===== src/rtl/two_phase_latch_clock_pkg.sv =====
// two_phase_pkg: shared FSM state encoding and default counter width for the two-phase latch clock
package two_phase_pkg;
  localparam int CW_DEF = 4;
  typedef enum logic [2:0] {IDLE, PH1, GAP1, PH2, GAP2} state_t;
endpackage


===== src/rtl/two_phase_latch_clock_if.sv =====
// two_phase_latch_clock_if: run/config inputs (en, hi_len, gap_len) and phase outputs (phi1, phi2, frame_done, active)
interface two_phase_latch_clock_if #(parameter int CW = two_phase_pkg::CW_DEF);
  logic en;
  logic [CW-1:0] hi_len;
  logic [CW-1:0] gap_len;
  logic phi1;
  logic phi2;
  logic frame_done;
  logic active;
  modport master(output en, hi_len, gap_len, input phi1, phi2, frame_done, active);
  modport slave(input en, hi_len, gap_len, output phi1, phi2, frame_done, active);
endinterface


===== src/rtl/two_phase_latch_clock_phase_counter.sv =====
// phase_counter: loadable down-counter (ck, rst_n, load, load_val, dec) with zero decoded from the register
module phase_counter #(parameter int CW = 4) (
  input  logic          ck,
  input  logic          rst_n,
  input  logic          load,
  input  logic [CW-1:0] load_val,
  input  logic          dec,
  output logic          zero
);
  logic [CW-1:0] cnt;
  always_ff @(posedge ck or negedge rst_n)
    if (!rst_n) cnt <= '0;
    else if (load) cnt <= load_val;
    else if (dec) cnt <= cnt - CW'(1);
  assign zero = cnt == '0;
endmodule


===== src/rtl/two_phase_latch_clock.sv =====
// two_phase_latch_clock: non-overlapping phi1/phi2 latch enables from ck; ports ck, rst_n, bus (en, hi_len, gap_len -> phi1, phi2, frame_done, active)
module two_phase_latch_clock import two_phase_pkg::*; #(parameter int CW = CW_DEF) (
  input logic ck,
  input logic rst_n,
  two_phase_latch_clock_if.slave bus
);
  state_t state, nxt;
  logic [CW-1:0] hi_q, gap_q, load_val, eff_hi, eff_gap;
  logic load, dec, zero, start;
  assign eff_hi  = bus.hi_len  == '0 ? CW'(1) : bus.hi_len;
  assign eff_gap = bus.gap_len == '0 ? CW'(1) : bus.gap_len;
  phase_counter #(.CW(CW)) u_cnt (
    .ck      (ck),
    .rst_n   (rst_n),
    .load    (load),
    .load_val(load_val),
    .dec     (dec),
    .zero    (zero)
  );
  always_comb begin
    nxt      = state;
    start    = 1'b0;
    load     = 1'b0;
    dec      = 1'b0;
    load_val = eff_hi - CW'(1);
    case (state)
      IDLE: begin
        start = bus.en;
        load  = bus.en;
        nxt   = bus.en ? PH1 : IDLE;
      end
      PH1: begin
        load     = zero;
        dec      = !zero;
        load_val = gap_q - CW'(1);
        nxt      = zero ? GAP1 : PH1;
      end
      GAP1: begin
        load     = zero;
        dec      = !zero;
        load_val = hi_q - CW'(1);
        nxt      = zero ? PH2 : GAP1;
      end
      PH2: begin
        load     = zero;
        dec      = !zero;
        load_val = gap_q - CW'(1);
        nxt      = zero ? GAP2 : PH2;
      end
      GAP2: begin
        start = zero && bus.en;
        load  = zero && bus.en;
        dec   = !zero;
        nxt   = !zero ? GAP2 : bus.en ? PH1 : IDLE;
      end
      default: nxt = IDLE;
    endcase
  end
  always_ff @(posedge ck or negedge rst_n)
    if (!rst_n) begin
      state          <= IDLE;
      hi_q           <= '0;
      gap_q          <= '0;
      bus.phi1       <= 1'b0;
      bus.phi2       <= 1'b0;
      bus.frame_done <= 1'b0;
      bus.active     <= 1'b0;
    end else begin
      state          <= nxt;
      hi_q           <= start ? eff_hi : hi_q;
      gap_q          <= start ? eff_gap : gap_q;
      bus.phi1       <= nxt == PH1;
      bus.phi2       <= nxt == PH2;
      bus.frame_done <= state == GAP2 && zero;
      bus.active     <= nxt != IDLE;
    end
endmodule


===== src/flat_wrapper.sv =====
// flat-port wrapper written by rule: the top's interface ports become plain ports
module two_phase_latch_clock_flat import two_phase_pkg::*;
#(parameter int CW = CW_DEF)
  (ck, rst_n, bus_en, bus_hi_len, bus_gap_len, bus_phi1, bus_phi2, bus_frame_done, bus_active);
  two_phase_latch_clock_if #(.CW(CW)) bus_i ();
  input logic ck;
  input logic rst_n;
  input wire logic [$bits(bus_i.en)-1:0] bus_en;
  input wire logic [$bits(bus_i.hi_len)-1:0] bus_hi_len;
  input wire logic [$bits(bus_i.gap_len)-1:0] bus_gap_len;
  output wire logic [$bits(bus_i.phi1)-1:0] bus_phi1;
  output wire logic [$bits(bus_i.phi2)-1:0] bus_phi2;
  output wire logic [$bits(bus_i.frame_done)-1:0] bus_frame_done;
  output wire logic [$bits(bus_i.active)-1:0] bus_active;
  assign bus_i.en = bus_en;
  assign bus_i.hi_len = bus_hi_len;
  assign bus_i.gap_len = bus_gap_len;
  assign bus_phi1 = bus_i.phi1;
  assign bus_phi2 = bus_i.phi2;
  assign bus_frame_done = bus_i.frame_done;
  assign bus_active = bus_i.active;
  two_phase_latch_clock #(.CW(CW)) u_core (.ck(ck), .rst_n(rst_n), .bus(bus_i));
endmodule

===== config.mk =====
export PLATFORM = asap7
export DESIGN_NAME = two_phase_latch_clock_flat
export DESIGN_NICKNAME = d
export VERILOG_FILES = /design/src/rtl/two_phase_latch_clock_pkg.sv /design/src/rtl/two_phase_latch_clock_if.sv /design/src/rtl/two_phase_latch_clock_phase_counter.sv /design/src/rtl/two_phase_latch_clock.sv /design/src/flat_wrapper.sv
export SDC_FILE = /design/constraint.sdc
export NUM_CORES = 1
export LEC_CHECK = 0
export BUFFER_PORTS_ARGS = -buffer_cell BUFx4_ASAP7_75t_R
export CELL_PAD_IN_SITES_DETAIL_PLACEMENT = 0
export CELL_PAD_IN_SITES_GLOBAL_PLACEMENT = 2
export CORE_UTILIZATION = 35
export CORNER = BC
export CTS_CLUSTER_DIAMETER = 40
export DETAILED_ROUTE_END_ITERATION = 16
export PLACE_DENSITY = 0.75
export SLEW_MARGIN = 20
export SYNTH_ARGS = -nofsm -noshare
export SYNTH_HDL_FRONTEND = slang
export SYNTH_SLANG_ARGS = --single-unit
export TNS_END_PERCENT = 100

===== constraint.sdc =====
# times in ps, capacitances in fF
create_clock -name ck -period 520 [get_ports ck]
set_clock_uncertainty 15 [all_clocks]
set_input_delay 78 -clock ck [delete_from_list [all_inputs] [get_ports ck]]
set_output_delay 78 -clock ck [all_outputs]
set_load 0.5 [all_outputs]

# Word-level counts from Yosys, hierarchy flattened
# Cells that the tools add are included.
word_totals:
  regBits: 19
  input_bits: 11
  output_inout_bits: 4
  wordCells: 44
classes:
  n_addsub: 4
  n_eq_ne: 6
  muxes: 14
  n_reduce_logical: 12
op_table:
  columns: ["op", "n"]
  rows:
  - ["$mux 4", 4]
  - ["$sub 4x1->4 const B", 4]
  - ["$pmux 3 s5", 1]
  - ["$logic_not 4->1", 3]
  - ["$eq 3x2->1 const B", 3]
  - ["$pmux 4 s2", 1]
  - ["$eq 3x1->1 const B", 2]
  - ["$mux 3", 2]
  - ["$reduce_or 4->1", 1]
  - ["$eq 3x3->1 const B", 1]
  - ["$logic_not 3->1", 1]
  - ["$mux 1", 3]
  - ["$pmux 1 s3", 1]
  - ["$reduce_bool 3->1", 1]
  - ["$reduce_or 3->1", 1]
  - ["$logic_and 1x1->1", 2]
  - ["$mux 2", 1]
  - ["$pmux 1 s2", 1]
  - ["$reduce_bool 2->1", 1]
  - ["$reduce_or 2->1", 1]
  - ["$logic_not 1->1", 1]

# Depth between registers and ports, before layout
# Gate-level depths: netlist (run 1).
depth:
  ltp_word: 5
  depth_mapped: 9
  ltp_nobuf: 7

# Hierarchy
# From an unflattened synthesis (run 1), not the netlist that was laid out.
hier_totals:
  cells_unflattened: 117
  area_unflattened_um2: 16.359
modules_own_cells:
  columns: ["module", "n_inst", "cells_per_inst", "area_each_um2", "seq_area_each_um2"]
  rows:
  - ["two_phase_latch_clock", 1, 95, 12.860, 5.686]
  - ["phase_counter", 1, 22, 3.499, 1.516]

# Worst setup path before layout (run 1)
# No wires, ideal clock.
synth_path:
  path_kind: "input port to flip-flop"
  from: "in bus_en"
  to: "reg u_core.u_cnt.cnt[3]"
  setup_ps: 14.8
  t_arrival_ps: 218.2
  required_time_ps: 490.2
  path_slack_ps: 271.9
  cell_stages: 8
  n_path_buf: 1
  path_cell_list: "AND3x2 > OA21x2 > BUFx6f > NOR2x2 > OA31x2 > AND3x2 > OAI21x1 > AO221x2"
synth_between:
  elab_chain_cells: 3
  word_cells_on_any_way: 4
  cone_classes: "mux (2); reduce/logical (2)"
synth_lines:
  columns: ["element", "line", "text"]
  rows:
  - ["from (decl)", "flat_wrapper.sv:8", "input wire logic [$bits(bus_i.en)-1:0] bus_en;"]
  - ["$logic_and 1x1->1", "two_phase_latch_clock.sv:52", "load = zero && bus.en;"]
  - ["$pmux 1 s3 (*)", "two_phase_latch_clock.sv:26", "case (state)"]
  - ["$mux 4 / $reduce_bool 2->1 (equally long branches)", null, null]
  - ["to (signal assigned)", "two_phase_latch_clock_phase_counter.sv:13", "else if (load) cnt <= load_val;"]
  - ["to (signal assigned)", "two_phase_latch_clock_phase_counter.sv:14", "else if (dec) cnt <= cnt - CW'(1);"]
  - ["to (decl)", "two_phase_latch_clock_phase_counter.sv:10", "logic [CW-1:0] cnt;"]
# Mark *: on every way between the ends. The rest lies on a longest branch, timed or not.
# A chain may end at the register's enable or synchronous reset.

# Final worst setup path (run 1)
layout_path:
  from: "reg u_core.state[1]"
  to: "reg u_core.u_cnt.cnt[3]"
layout_between:
  elab_chain_cells: 4
  word_cells_on_any_way: 13
  cone_classes: "eq/ne (4); mux (4); reduce/logical (5)"
layout_lines:
  columns: ["element", "line", "text"]
  rows:
  - ["from (decl)", "two_phase_latch_clock.sv:7", "state_t state, nxt;"]
  - ["from (signal assigned)", "two_phase_latch_clock.sv:69", "state <= nxt;"]
  - ["$eq 3x1->1, or another cell as far along", "two_phase_latch_clock.sv:26", null]
  - ["$reduce_or 3->1 (no line), or another cell as far along", null, null]
  - ["$pmux 1 s3, or another cell as far along", "two_phase_latch_clock.sv:26", null]
  - ["$mux 4 / $reduce_bool 2->1 (equally long branches)", null, null]
# Parallel ways exist; a longest one is shown, timed or not.

==> impl_metrics.csv, run 1 <==
group,metric,value,unit
route,drtAntennaViolNets,0,
cells_and_area,n_fill_cell,248,
die,die_h,8.89,um
cells_and_area,finish.utilization,43.4,%
die,initial_core_util,35.9,%
route,drt_wl_total,290,um
flow_run,max-cap-violations,0,
place,pre_cts_ws,244,ps
setup_path,crit_fanout,12,
logic_synthesis,syn_inst,118,
die,rows,25,
clock_network,cts_max_path_buffers,2,
clock_network,cts.sinks,19,
sta,maxSlewViolCount,0,
power_and_ir_drop,ir_drop,2.32,mV
power_and_ir_drop,leakagePower,10.0,nW
global_route,grt_pass1_vias,1072,
clock_network,clkLatencyLatePin,34,ps
sta,fin_crit_sh,49.0,%
clock_network,cts_hold_buf,0,
power_and_ir_drop,switching_power,0.121,mW
place,place_hpwl,227,um
logic_synthesis,seq_area_frac_synth,43.3,%
sta,setup_viol,0,
route,drc,0,
power_and_ir_drop,intPower,0.210,mW
cells_and_area,drive_gt1_share,36.0,%
die,die_w,8.89,um
cells_and_area,final_area,20.1,um2
cells_and_area,instances_no_fill,200,
place,io_buffers,14,
place,gp_congestion,0.486,
power_and_ir_drop,power_density,16400,mW/mm2
sta,relSlewSlack,74.4,%
route,first_iter_violations,7,
die,die_area,79.0,um2
sta,rsz0062_at_grt,"no",
route,wl_m2,117,um
route,vias_per_cell,5.47,
route,top_layer,"M5",
setup_path,arrival,271,ps
cells_and_area,final_nets,162,
power_and_ir_drop,p_sw_share,36.5,%
sta,fin_ws,265,ps
power_and_ir_drop,combPwrFrac,56.7,%
logic_synthesis,syn_area,16.6,um2
sta,finalSetupTns,0,ps
global_route,grtUsageTotal,5.06,%
sta,whs,23.7,ps
logic_synthesis,yosysWarnings,1,
logic_synthesis,ys_types,29,
power_and_ir_drop,clkPwrFrac,8.4,%
power_and_ir_drop,pwr-share-seq,34.8,%
cells_and_area,antenna_cells,0,
place,dpl.cell_count,196,
sta,timing.fmax,3920,MHz
clock_network,h-tree-depth,1,
global_route,grt_max_degree,20,
route,m4_length,17,um
clock_network,cts_resized,0,
logic_synthesis,ys_ff_latch,19,
setup_path,crit_required,537,ps
die,boundaryPins,15,
setup_path,crit_type,"flip-flop to flip-flop",
route,drtPass1Iterations,3,
die,core-area,46.3,um2
route,wl_per_cell,1.45,um
logic_synthesis,avgSynthCellArea,0.141,um2
global_route,grt_first_pass_wirelength,490,um
clock_network,cts-buffers-inserted,3,
sta,hold_viol,0,
setup_path,endpoint_kind,"flip-flop",
cells_and_area,syn2layout_area_growth,21.0,%
clock_network,cts_setup_buffers,0,
worst_hold_path,min_path_type,"flip-flop to flip-flop",
route,vias,1094,
setup_path,crit_path_start_kind,"flip-flop",
power_and_ir_drop,p_total,0.330,mW
global_route,grt_overflow,0,
sta,tightest_slew,82.0,ps
sta,layout_min_cycle_time,255,ps
run_status,status,"complete, no violations",
route,wl_m3,146,um
clock_network,clk_pin_slew,24,ps
clock_network,root_buffer,"BUFx2",
place,placed_cell_area,19.8,um2
clock_network,cts_tree,"built",
state kept, by name, summed over array words and instances, names as in the netlist:
signal and flops:
u_core.bus.phi2 1, u_core.bus.active 1, u_core.bus.phi1 1, u_core.gap_q 4, u_core.state 3, u_core.hi_q 4, u_core.u_cnt.cnt 4, u_core.bus.frame_done 1
worst max-delay path, stage by stage, from the launching register on:
cell and delay (ps):
DFFASRHQNx1 67, AND3x2 31, OA21x2 32, OR3x4 23, OA21x2 19, AND3x2 25
NOR3x1 11, AO221x2 26
cell usage after synthesis, drive strengths merged:
cell / number / area, um2
AND3: 10 / 0.919
NOR2: 6 / 0.583
OA21: 10 / 1.02
NAND2: 7 / 0.612
NOR3: 1 / 0.160
OA31: 2 / 0.437
OAI21: 1 / 0.117
OA211: 1 / 0.117
AO221: 2 / 0.321
AO21: 6 / 0.525
AND4: 2 / 0.219
AND2: 12 / 1.05
AO22: 3 / 0.394
AOI21: 3 / 0.350
OR3: 5 / 0.481
INV: 17 / 0.744
DFFASRHQN: 19 / 7.20
BUF: 4 / 0.481
XNOR2: 3 / 0.496
OR2: 1 / 0.117
TIEHI: 1 / 0.0437
AO32: 2 / 0.233
final cells by class:
cell class / count / area, um2 / share of cell area (%)
repair buffers: 14 / 1.43 / 7.11
clock buffers: 4 / 0.292 / 1.45
multi-input cells: 77 / 8.15 / 40.5
well taps: 50 / 1.46 / 7.25
tie cells: 19 / 0.831 / 4.13
inverters: 17 / 0.744 / 3.70
flip-flops and latches: 19 / 7.20 / 35.8
cell families after synthesis:
kind of cell,share of synthesized area (%)
other cells,0.263
compound gates,21.1
flops,43.3
simple gates,24.9
xor+xnor,2.98
buf+inv,7.37
power groups by stage:
stage	Clock, mW	Sequential (mW)	Combinational (mW)
after detailed placement	0	0.117	0.188
after global routing	0.0298	0.117	0.196
final	0.0278	0.115	0.187
after floorplan	0	0.107	0.181
after global placement	0	0.118	0.186
after CTS	0.0286	0.115	0.188
layout by cell type (no fill, tap or decap), types with 4 or more instances in the layout:
cell / netlist / routed
DFFASRHQNx1: 19 / 19
TIEHIx1: 1 / 19
INVx1: 17 / 17
BUFx4: 0 / 14
AND2x2: 12 / 12
OA21x2: 10 / 10
NAND2x1: 7 / 7
AND3x1: 7 / 7
AO21x1: 6 / 6
NOR2x1: 5 / 5
OR3x1: 4 / 4
BUFx2: 1 / 4
layer usage:
| layer | global-route usage, % | vias up |
|---|---|---|
| M3 | 10.6 | 40 |
| M2 | 10.4 | 603 |
| M7 | 0 | - |
| M6 | 0 | 0 |
| M5 | 1.88 | 0 |
| M1 | - | 438 |
| M4 | 1.69 | 13 |
final timing paths:
kind | startpoint | endpoint | slack, ps | cells past startpoint
worst max-delay path | u_core.state[1] | u_core.u_cnt.cnt[3] | 265 | 7
worst min-delay path | u_core.gap_q[0] | u_core.gap_q[0] | 24 | 1
worst max register to register | u_core.state[1] | u_core.u_cnt.cnt[3] | 265 | 7
worst min register to register | u_core.gap_q[0] | u_core.gap_q[0] | 24 | 1
max in group asynchronous | rst_n | u_core.gap_q[2] | 447 | 1
min in group asynchronous | rst_n | u_core.u_cnt.cnt[3] | 30 | 1
No activity file was read; power rests on OpenSTA's default activity.
==> run 2, diff against run 1 <==
--- a/config.mk
+++ b/config.mk
@@ -12,7 +12,7 @@
 export CORNER = BC
 export CTS_CLUSTER_DIAMETER = 40
 export DETAILED_ROUTE_END_ITERATION = 16
-export PLACE_DENSITY = 0.75
+export PLACE_DENSITY = 0.77
 export SLEW_MARGIN = 20
 export SYNTH_ARGS = -nofsm -noshare
 export SYNTH_HDL_FRONTEND = slang
==> constraint.sdc (replaced) <==
# times in ps, capacitances in fF
create_clock -name ck -period 228 [get_ports ck]
set_clock_uncertainty 15 [all_clocks]
set_input_delay 34.2 -clock ck [delete_from_list [all_inputs] [get_ports ck]]
set_output_delay 34.2 -clock ck [all_outputs]
set_load 0.5 [all_outputs]
==> run 2 against run 1 <==
Effect of this change:
- maximum frequency grew 13%
- combinational power grew to 2.8 times the previous value
- first-iteration DRC count grew 14%
- critical endpoint unchanged
- highest routed layer unchanged
==> impl_metrics.csv, run 2 (synthesized netlist as in run 1, its figures left out) <==
group,metric,value,unit
die,die_area,79.0,um2
power_and_ir_drop,switching_power,0.291,mW
place,dpl.cell_count,207,
setup_path,r2r_end,"u_core.u_cnt.cnt[3]",
setup_path,r2r_start,"u_core.state[1]",
place,io_buffers,14,
global_route,grt_pass1_vias,1118,
cells_and_area,multiInputGateArea,8.25,um2
power_and_ir_drop,p_sw_share,34.3,%
cells_and_area,n_fill_cell,259,
clock_network,cts_tree,"built",
cells_and_area,antenna_cells,0,
clock_network,cts_max_path_buffers,2,
clock_network,root_buffer,"BUFx2",
clock_network,cts-buffers-inserted,3,
setup_path,crit_type,"flip-flop to flip-flop",
cells_and_area,seq_area,7.20,um2
die,boundaryPins,15,
route,drtPass1Iterations,2,
sta,relSlewSlack,80.5,%
die,die_h,8.89,um
cells_and_area,final_nets,182,
route,wl_m2,120,um
setup_path,crit_required,245,ps
sta,fin_ws,3.20,ps
route,first_iter_violations,8,
worst_hold_path,min_path_type,"input port to flip-flop",
worst_hold_path,whs_path_depth,2,
setup_path,crit_fanout,7,
global_route,grtUsageTotal,5.10,%
cells_and_area,final_area,22.2,um2
route,drt_wl_total,301,um
power_and_ir_drop,clkPwrFrac,10.4,%
setup_path,r2r_slack,3,ps
setup_path,crit_path_start_kind,"flip-flop",
place,gp_congestion,0.492,
cells_and_area,drive_gt1_share,44.7,%
clock_network,clk_pin_slew,26,ps
sta,fin_crit_sh,98.6,%
power_and_ir_drop,intPower,0.557,mW
cells_and_area,finish.utilization,47.9,%
power_and_ir_drop,pwr-share-seq,28.7,%
clock_network,cts.sinks,19,
place,pre_cts_ws,-0.874,ps
global_route,grt_max_degree,20,
sta,tightest_slew,62.4,ps
route,drtAntennaViolNets,0,
die,initial_core_util,35.9,%
worst_hold_path,min_from,"bus_hi_len[2]",
sta,rsz0062_at_grt,"yes",
setup_path,arrival,241,ps
die,core-area,46.3,um2
sta,finalSetupTns,0,ps
global_route,grt_first_pass_wirelength,502,um
run_status,status,"complete, no violations",
setup_path,ff2ff_path_depth,8,
clock_network,h-tree-depth,1,
place,placed_cell_area,20.8,um2
route,drc,0,
sta,maxSlewViolCount,0,
route,m4_length,19,um
power_and_ir_drop,ir_drop,5.83,mV
sta,timing.fmax,4450,MHz
cells_and_area,largestRegisters,"u_core.gap_q (4), u_core.hi_q (4), u_core.u_cnt.cnt (4)",
sta,setup_viol,0,
cells_and_area,final_cell_mix,"DFFASRHQNx1, TIEHIx1, INVx1, BUFx4, BUFx3",
power_and_ir_drop,combPwrFrac,61.0,%
sta,hold_viol,0,
route,vias_per_cell,5.40,
global_route,grt_overflow,0,
worst_hold_path,whs_endpoint,"u_core.hi_q[2]",
power_and_ir_drop,power_density,38200,mW/mm2
cells_and_area,instances_no_fill,220,
sta,whs,3.06,ps
power_and_ir_drop,p_total,0.849,mW
route,wl_per_cell,1.37,um
die,die_w,8.89,um
setup_path,endpoint_kind,"flip-flop",
flow_run,max-cap-violations,0,
power_and_ir_drop,leakagePower,12.0,nW
sta,layout_min_cycle_time,225,ps
die,rows,25,
route,wl_m3,154,um
route,top_layer,"M5",
route,vias,1189,
clock_network,clkLatencyLatePin,35,ps
place,place_hpwl,239,um
cells_and_area,syn2layout_area_growth,33.5,%
[run 2: cell count changes in the layout (fill, tap and decap cells not counted), sizes merged]
cell / delta
BUF: +20
[run 2: critical path, cell delays in order (launching register included)]
cell and delay, ps:
DFFASRHQNx1 45, BUFx6f 17, AND3x2 22, OA21x2 22
OR3x4 18, OA21x2 20, AND3x2 26, NOR3x1 11
AO221x2 26
[run 2: power groups by stage]
stage | logic (mW) | clock network (mW) | registers (mW)
after floorplan | 0.412 | 0 | 0.244
after global placement | 0.483 | 0 | 0.253
after detailed placement | 0.485 | 0 | 0.254
after CTS | 0.490 | 0.0909 | 0.249
after global routing | 0.538 | 0.0935 | 0.246
final | 0.517 | 0.0882 | 0.243
[run 2: area by class of cell]
type	instances	area share (%)
multi-input combinational	77	37.2
tie	19	3.75
inverter	17	3.48
sequential	19	32.5
timing repair buffer	34	14.5
tap	50	6.57
clock buffer	4	2.04
[run 2: what timing repair did]
action | in CTS | in global routing
pin swaps | 1 | 3
resized for setup | 0 | 3
setup buffers | 1 | 3
endpoints found under the hold margin | 21 | 1
setup endpoints to repair | 1 | 2
hold buffers | 4 | 1
[run 2: per-layer routing]
layer,up-vias,track usage [%]
M3,42,10.6
M2,662,10.5
M1,478,-
M6,0,0
M4,7,1.85
M7,-,0
M5,0,1.77
[run 2: how the worst max path moves through the flow]
stage | startpoint | end | depth (start not counted)
after global routing | u_core.state[0] | u_core.u_cnt.cnt[3] | 8
after global placement | u_core.state[1] | u_core.u_cnt.cnt[3] | 7
after detailed placement | u_core.state[1] | u_core.u_cnt.cnt[3] | 7
after floorplan | u_core.u_cnt.cnt[1] | u_core.u_cnt.cnt[3] | 8
after CTS | u_core.state[1] | u_core.u_cnt.cnt[3] | 7
final | u_core.state[1] | u_core.u_cnt.cnt[3] | 8
==> run 3, diff against run 2 <==
--- a/config.mk
+++ b/config.mk
@@ -12,7 +12,9 @@
 export CORNER = BC
 export CTS_CLUSTER_DIAMETER = 40
 export DETAILED_ROUTE_END_ITERATION = 16
+export MAX_ROUTING_LAYER = M5
 export PLACE_DENSITY = 0.77
+export REMOVE_ABC_BUFFERS = 1
 export SLEW_MARGIN = 20
 export SYNTH_ARGS = -nofsm -noshare
 export SYNTH_HDL_FRONTEND = slang
==> run 3 against run 2 <==
Effect of this change:
- the flow now finishes with violations (setup timing)
- sequential share of layout area increased by 0.086 points
- setup slack worse by 3.7 ps
- sequential power grew 2%
- hold slack gained 0.41 ps
- design area is 0.26% lower
- register-to-register slack got worse by 4 ps
- via count fell by 0.50%
- global-route usage grew 1.8 points
- routed wire length increased by 4.7%
- critical endpoint unchanged
- non-clock buffer count increased by 2
- sequential cell count is the same
- clock power down 28%
==> impl_metrics.csv, run 3 (synthesized netlist as in run 1, its figures left out) <==
group,metric,value,unit
cells_and_area,final_nets,184,
global_route,grt_first_pass_wirelength,527,um
sta,fin_ws,-0.519,ps
global_route,grt_pass1_vias,1186,
power_and_ir_drop,leakagePower,11.9,nW
sta,rsz0062_at_grt,"yes",
sta,finalSetupTns,-0.519,ps
run_status,violations,"setup timing",
run_status,status,"finished with violations",
clock_network,cts_tree,"built",
place,gp_congestion,0.518,
cells_and_area,multiInputGateArea,8.25,um2
route,drc,0,
route,drt_wl_total,315,um
worst_hold_path,min_path_type,"input port to flip-flop",
die,initial_core_util,35.9,%
sta,whs,3.47,ps
die,rows,25,
sta,setup_viol,1,
setup_path,arrival,236,ps
cells_and_area,drive_gt1_share,44.8,%
cells_and_area,seq_area,7.20,um2
sta,tightest_slew,64.3,ps
clock_network,cts_max_path_buffers,2,
clock_network,cts-buffers-inserted,3,
flow_run,max-cap-violations,0,
cells_and_area,syn2layout_area_growth,33.2,%
route,vias,1183,
global_route,grt_overflow,0,
setup_path,crit_path_start_kind,"flip-flop",
sta,fin_crit_sh,100,%
global_route,grtUsageTotal,6.92,%
sta,layout_min_cycle_time,229,ps
place,io_buffers,14,
sta,relSlewSlack,79.9,%
sta,hold_viol,0,
die,die_h,8.89,um
cells_and_area,final_cell_mix,"DFFASRHQNx1, TIEHIx1, INVx1, BUFx3, BUFx4",
setup_path,crit_type,"flip-flop to flip-flop",
cells_and_area,antenna_cells,0,
global_route,grt_max_degree,20,
cells_and_area,n_fill_cell,256,
die,die_w,8.89,um
route,first_iter_violations,18,
power_and_ir_drop,ir_drop,5.12,mV
clock_network,clk_pin_slew,25,ps
place,place_hpwl,243,um
clock_network,root_buffer,"BUFx2",
sta,maxSlewViolCount,0,
clock_network,h-tree-depth,1,
clock_network,cts.sinks,19,
route,drtAntennaViolNets,0,
setup_path,crit_required,235,ps
die,core-area,46.3,um2
route,drtPass1Iterations,3,
power_and_ir_drop,power_density,37400,mW/mm2
setup_path,endpoint_kind,"flip-flop",
cells_and_area,largestRegisters,"u_core.gap_q (4), u_core.hi_q (4), u_core.u_cnt.cnt (4)",
clock_network,clkLatencyLatePin,34,ps
sta,timing.fmax,4380,MHz
die,die_area,79.0,um2
route,vias_per_cell,5.33,
route,wl_per_cell,1.42,um
die,boundaryPins,15,
setup_path,crit_fanout,5,
place,pre_cts_ws,1.93,ps
run 3: area by class of cell:
type	count	share of cell area, %
multi-input combinational	77	37.3
inverter	17	3.43
tie	19	3.75
clock buffer	4	1.32
sequential	19	32.5
timing repair buffer	36	15.1
tap	50	6.59
run 3: worst max-delay path, cell delays in order, from the launching register on:
cell         delay (ps)
DFFASRHQNx1          51
BUFx6f               18
NAND2x1              10
AND3x4               24
OR3x4                33
OA21x2               17
AND3x2               17
OAI21x1               8
AO221x2              23
run 3: where the power goes:
part | switching, mW | total [mW] | internal (mW)
Sequential | 0.0402 | 0.247 | 0.207
Combinational | 0.212 | 0.518 | 0.306
Clock | 0.0403 | 0.0638 | 0.0235
run 3: worst paths after layout:
| check | startpoint | endpoint | slack [ps] | depth (start not counted) |
|---|---|---|---|---|
| setup / recovery | u_core.state[1] | u_core.u_cnt.cnt[3] | -0.5 | 8 |
| setup reg to reg | u_core.state[1] | u_core.u_cnt.cnt[3] | -0.5 | 8 |
| hold / removal | bus_hi_len[3] | u_core.hi_q[3] | 3 | 2 |
| max in group asynchronous | rst_n | u_core.state[1] | 165 | 3 |
| hold reg to reg | u_core.gap_q[0] | u_core.gap_q[0] | 25 | 1 |
| min in group asynchronous | rst_n | u_core.bus.phi2 | 17 | 3 |
run 3: metrics by stage:
stage               total power, mW  cells  cell area [um2]  util, %
floorplan                     0.635    132             16.9        -
detailed placement            0.749    210             21.1     45.6
CTS                           0.829    219             21.9     47.3
global route                  0.858    222             22.1     47.8
finish                        0.829    222             22.1     47.8
global placement              0.746    210             21.1     45.6
run 3: timing repair:
| action | in CTS | in global routing |
|---|---|---|
| hold buffers | 2 | 3 |
| endpoints found under the setup margin | 1 | 1 |
| setup buffers | 3 | 0 |
| resized for setup | 1 | 1 |
| endpoints found under the hold margin | 19 | 3 |
run 3: metal layers:
metal	vias up	wire length, um	global-route usage [%]	part of all wire, %
M7	-	0	-	0
M6	0	0	-	0
M5	0	7	1.77	2.2
M4	8	14	1.48	4.4
M3	36	159	11.3	50
M2	657	133	11.2	42
M1	482	-	-	-
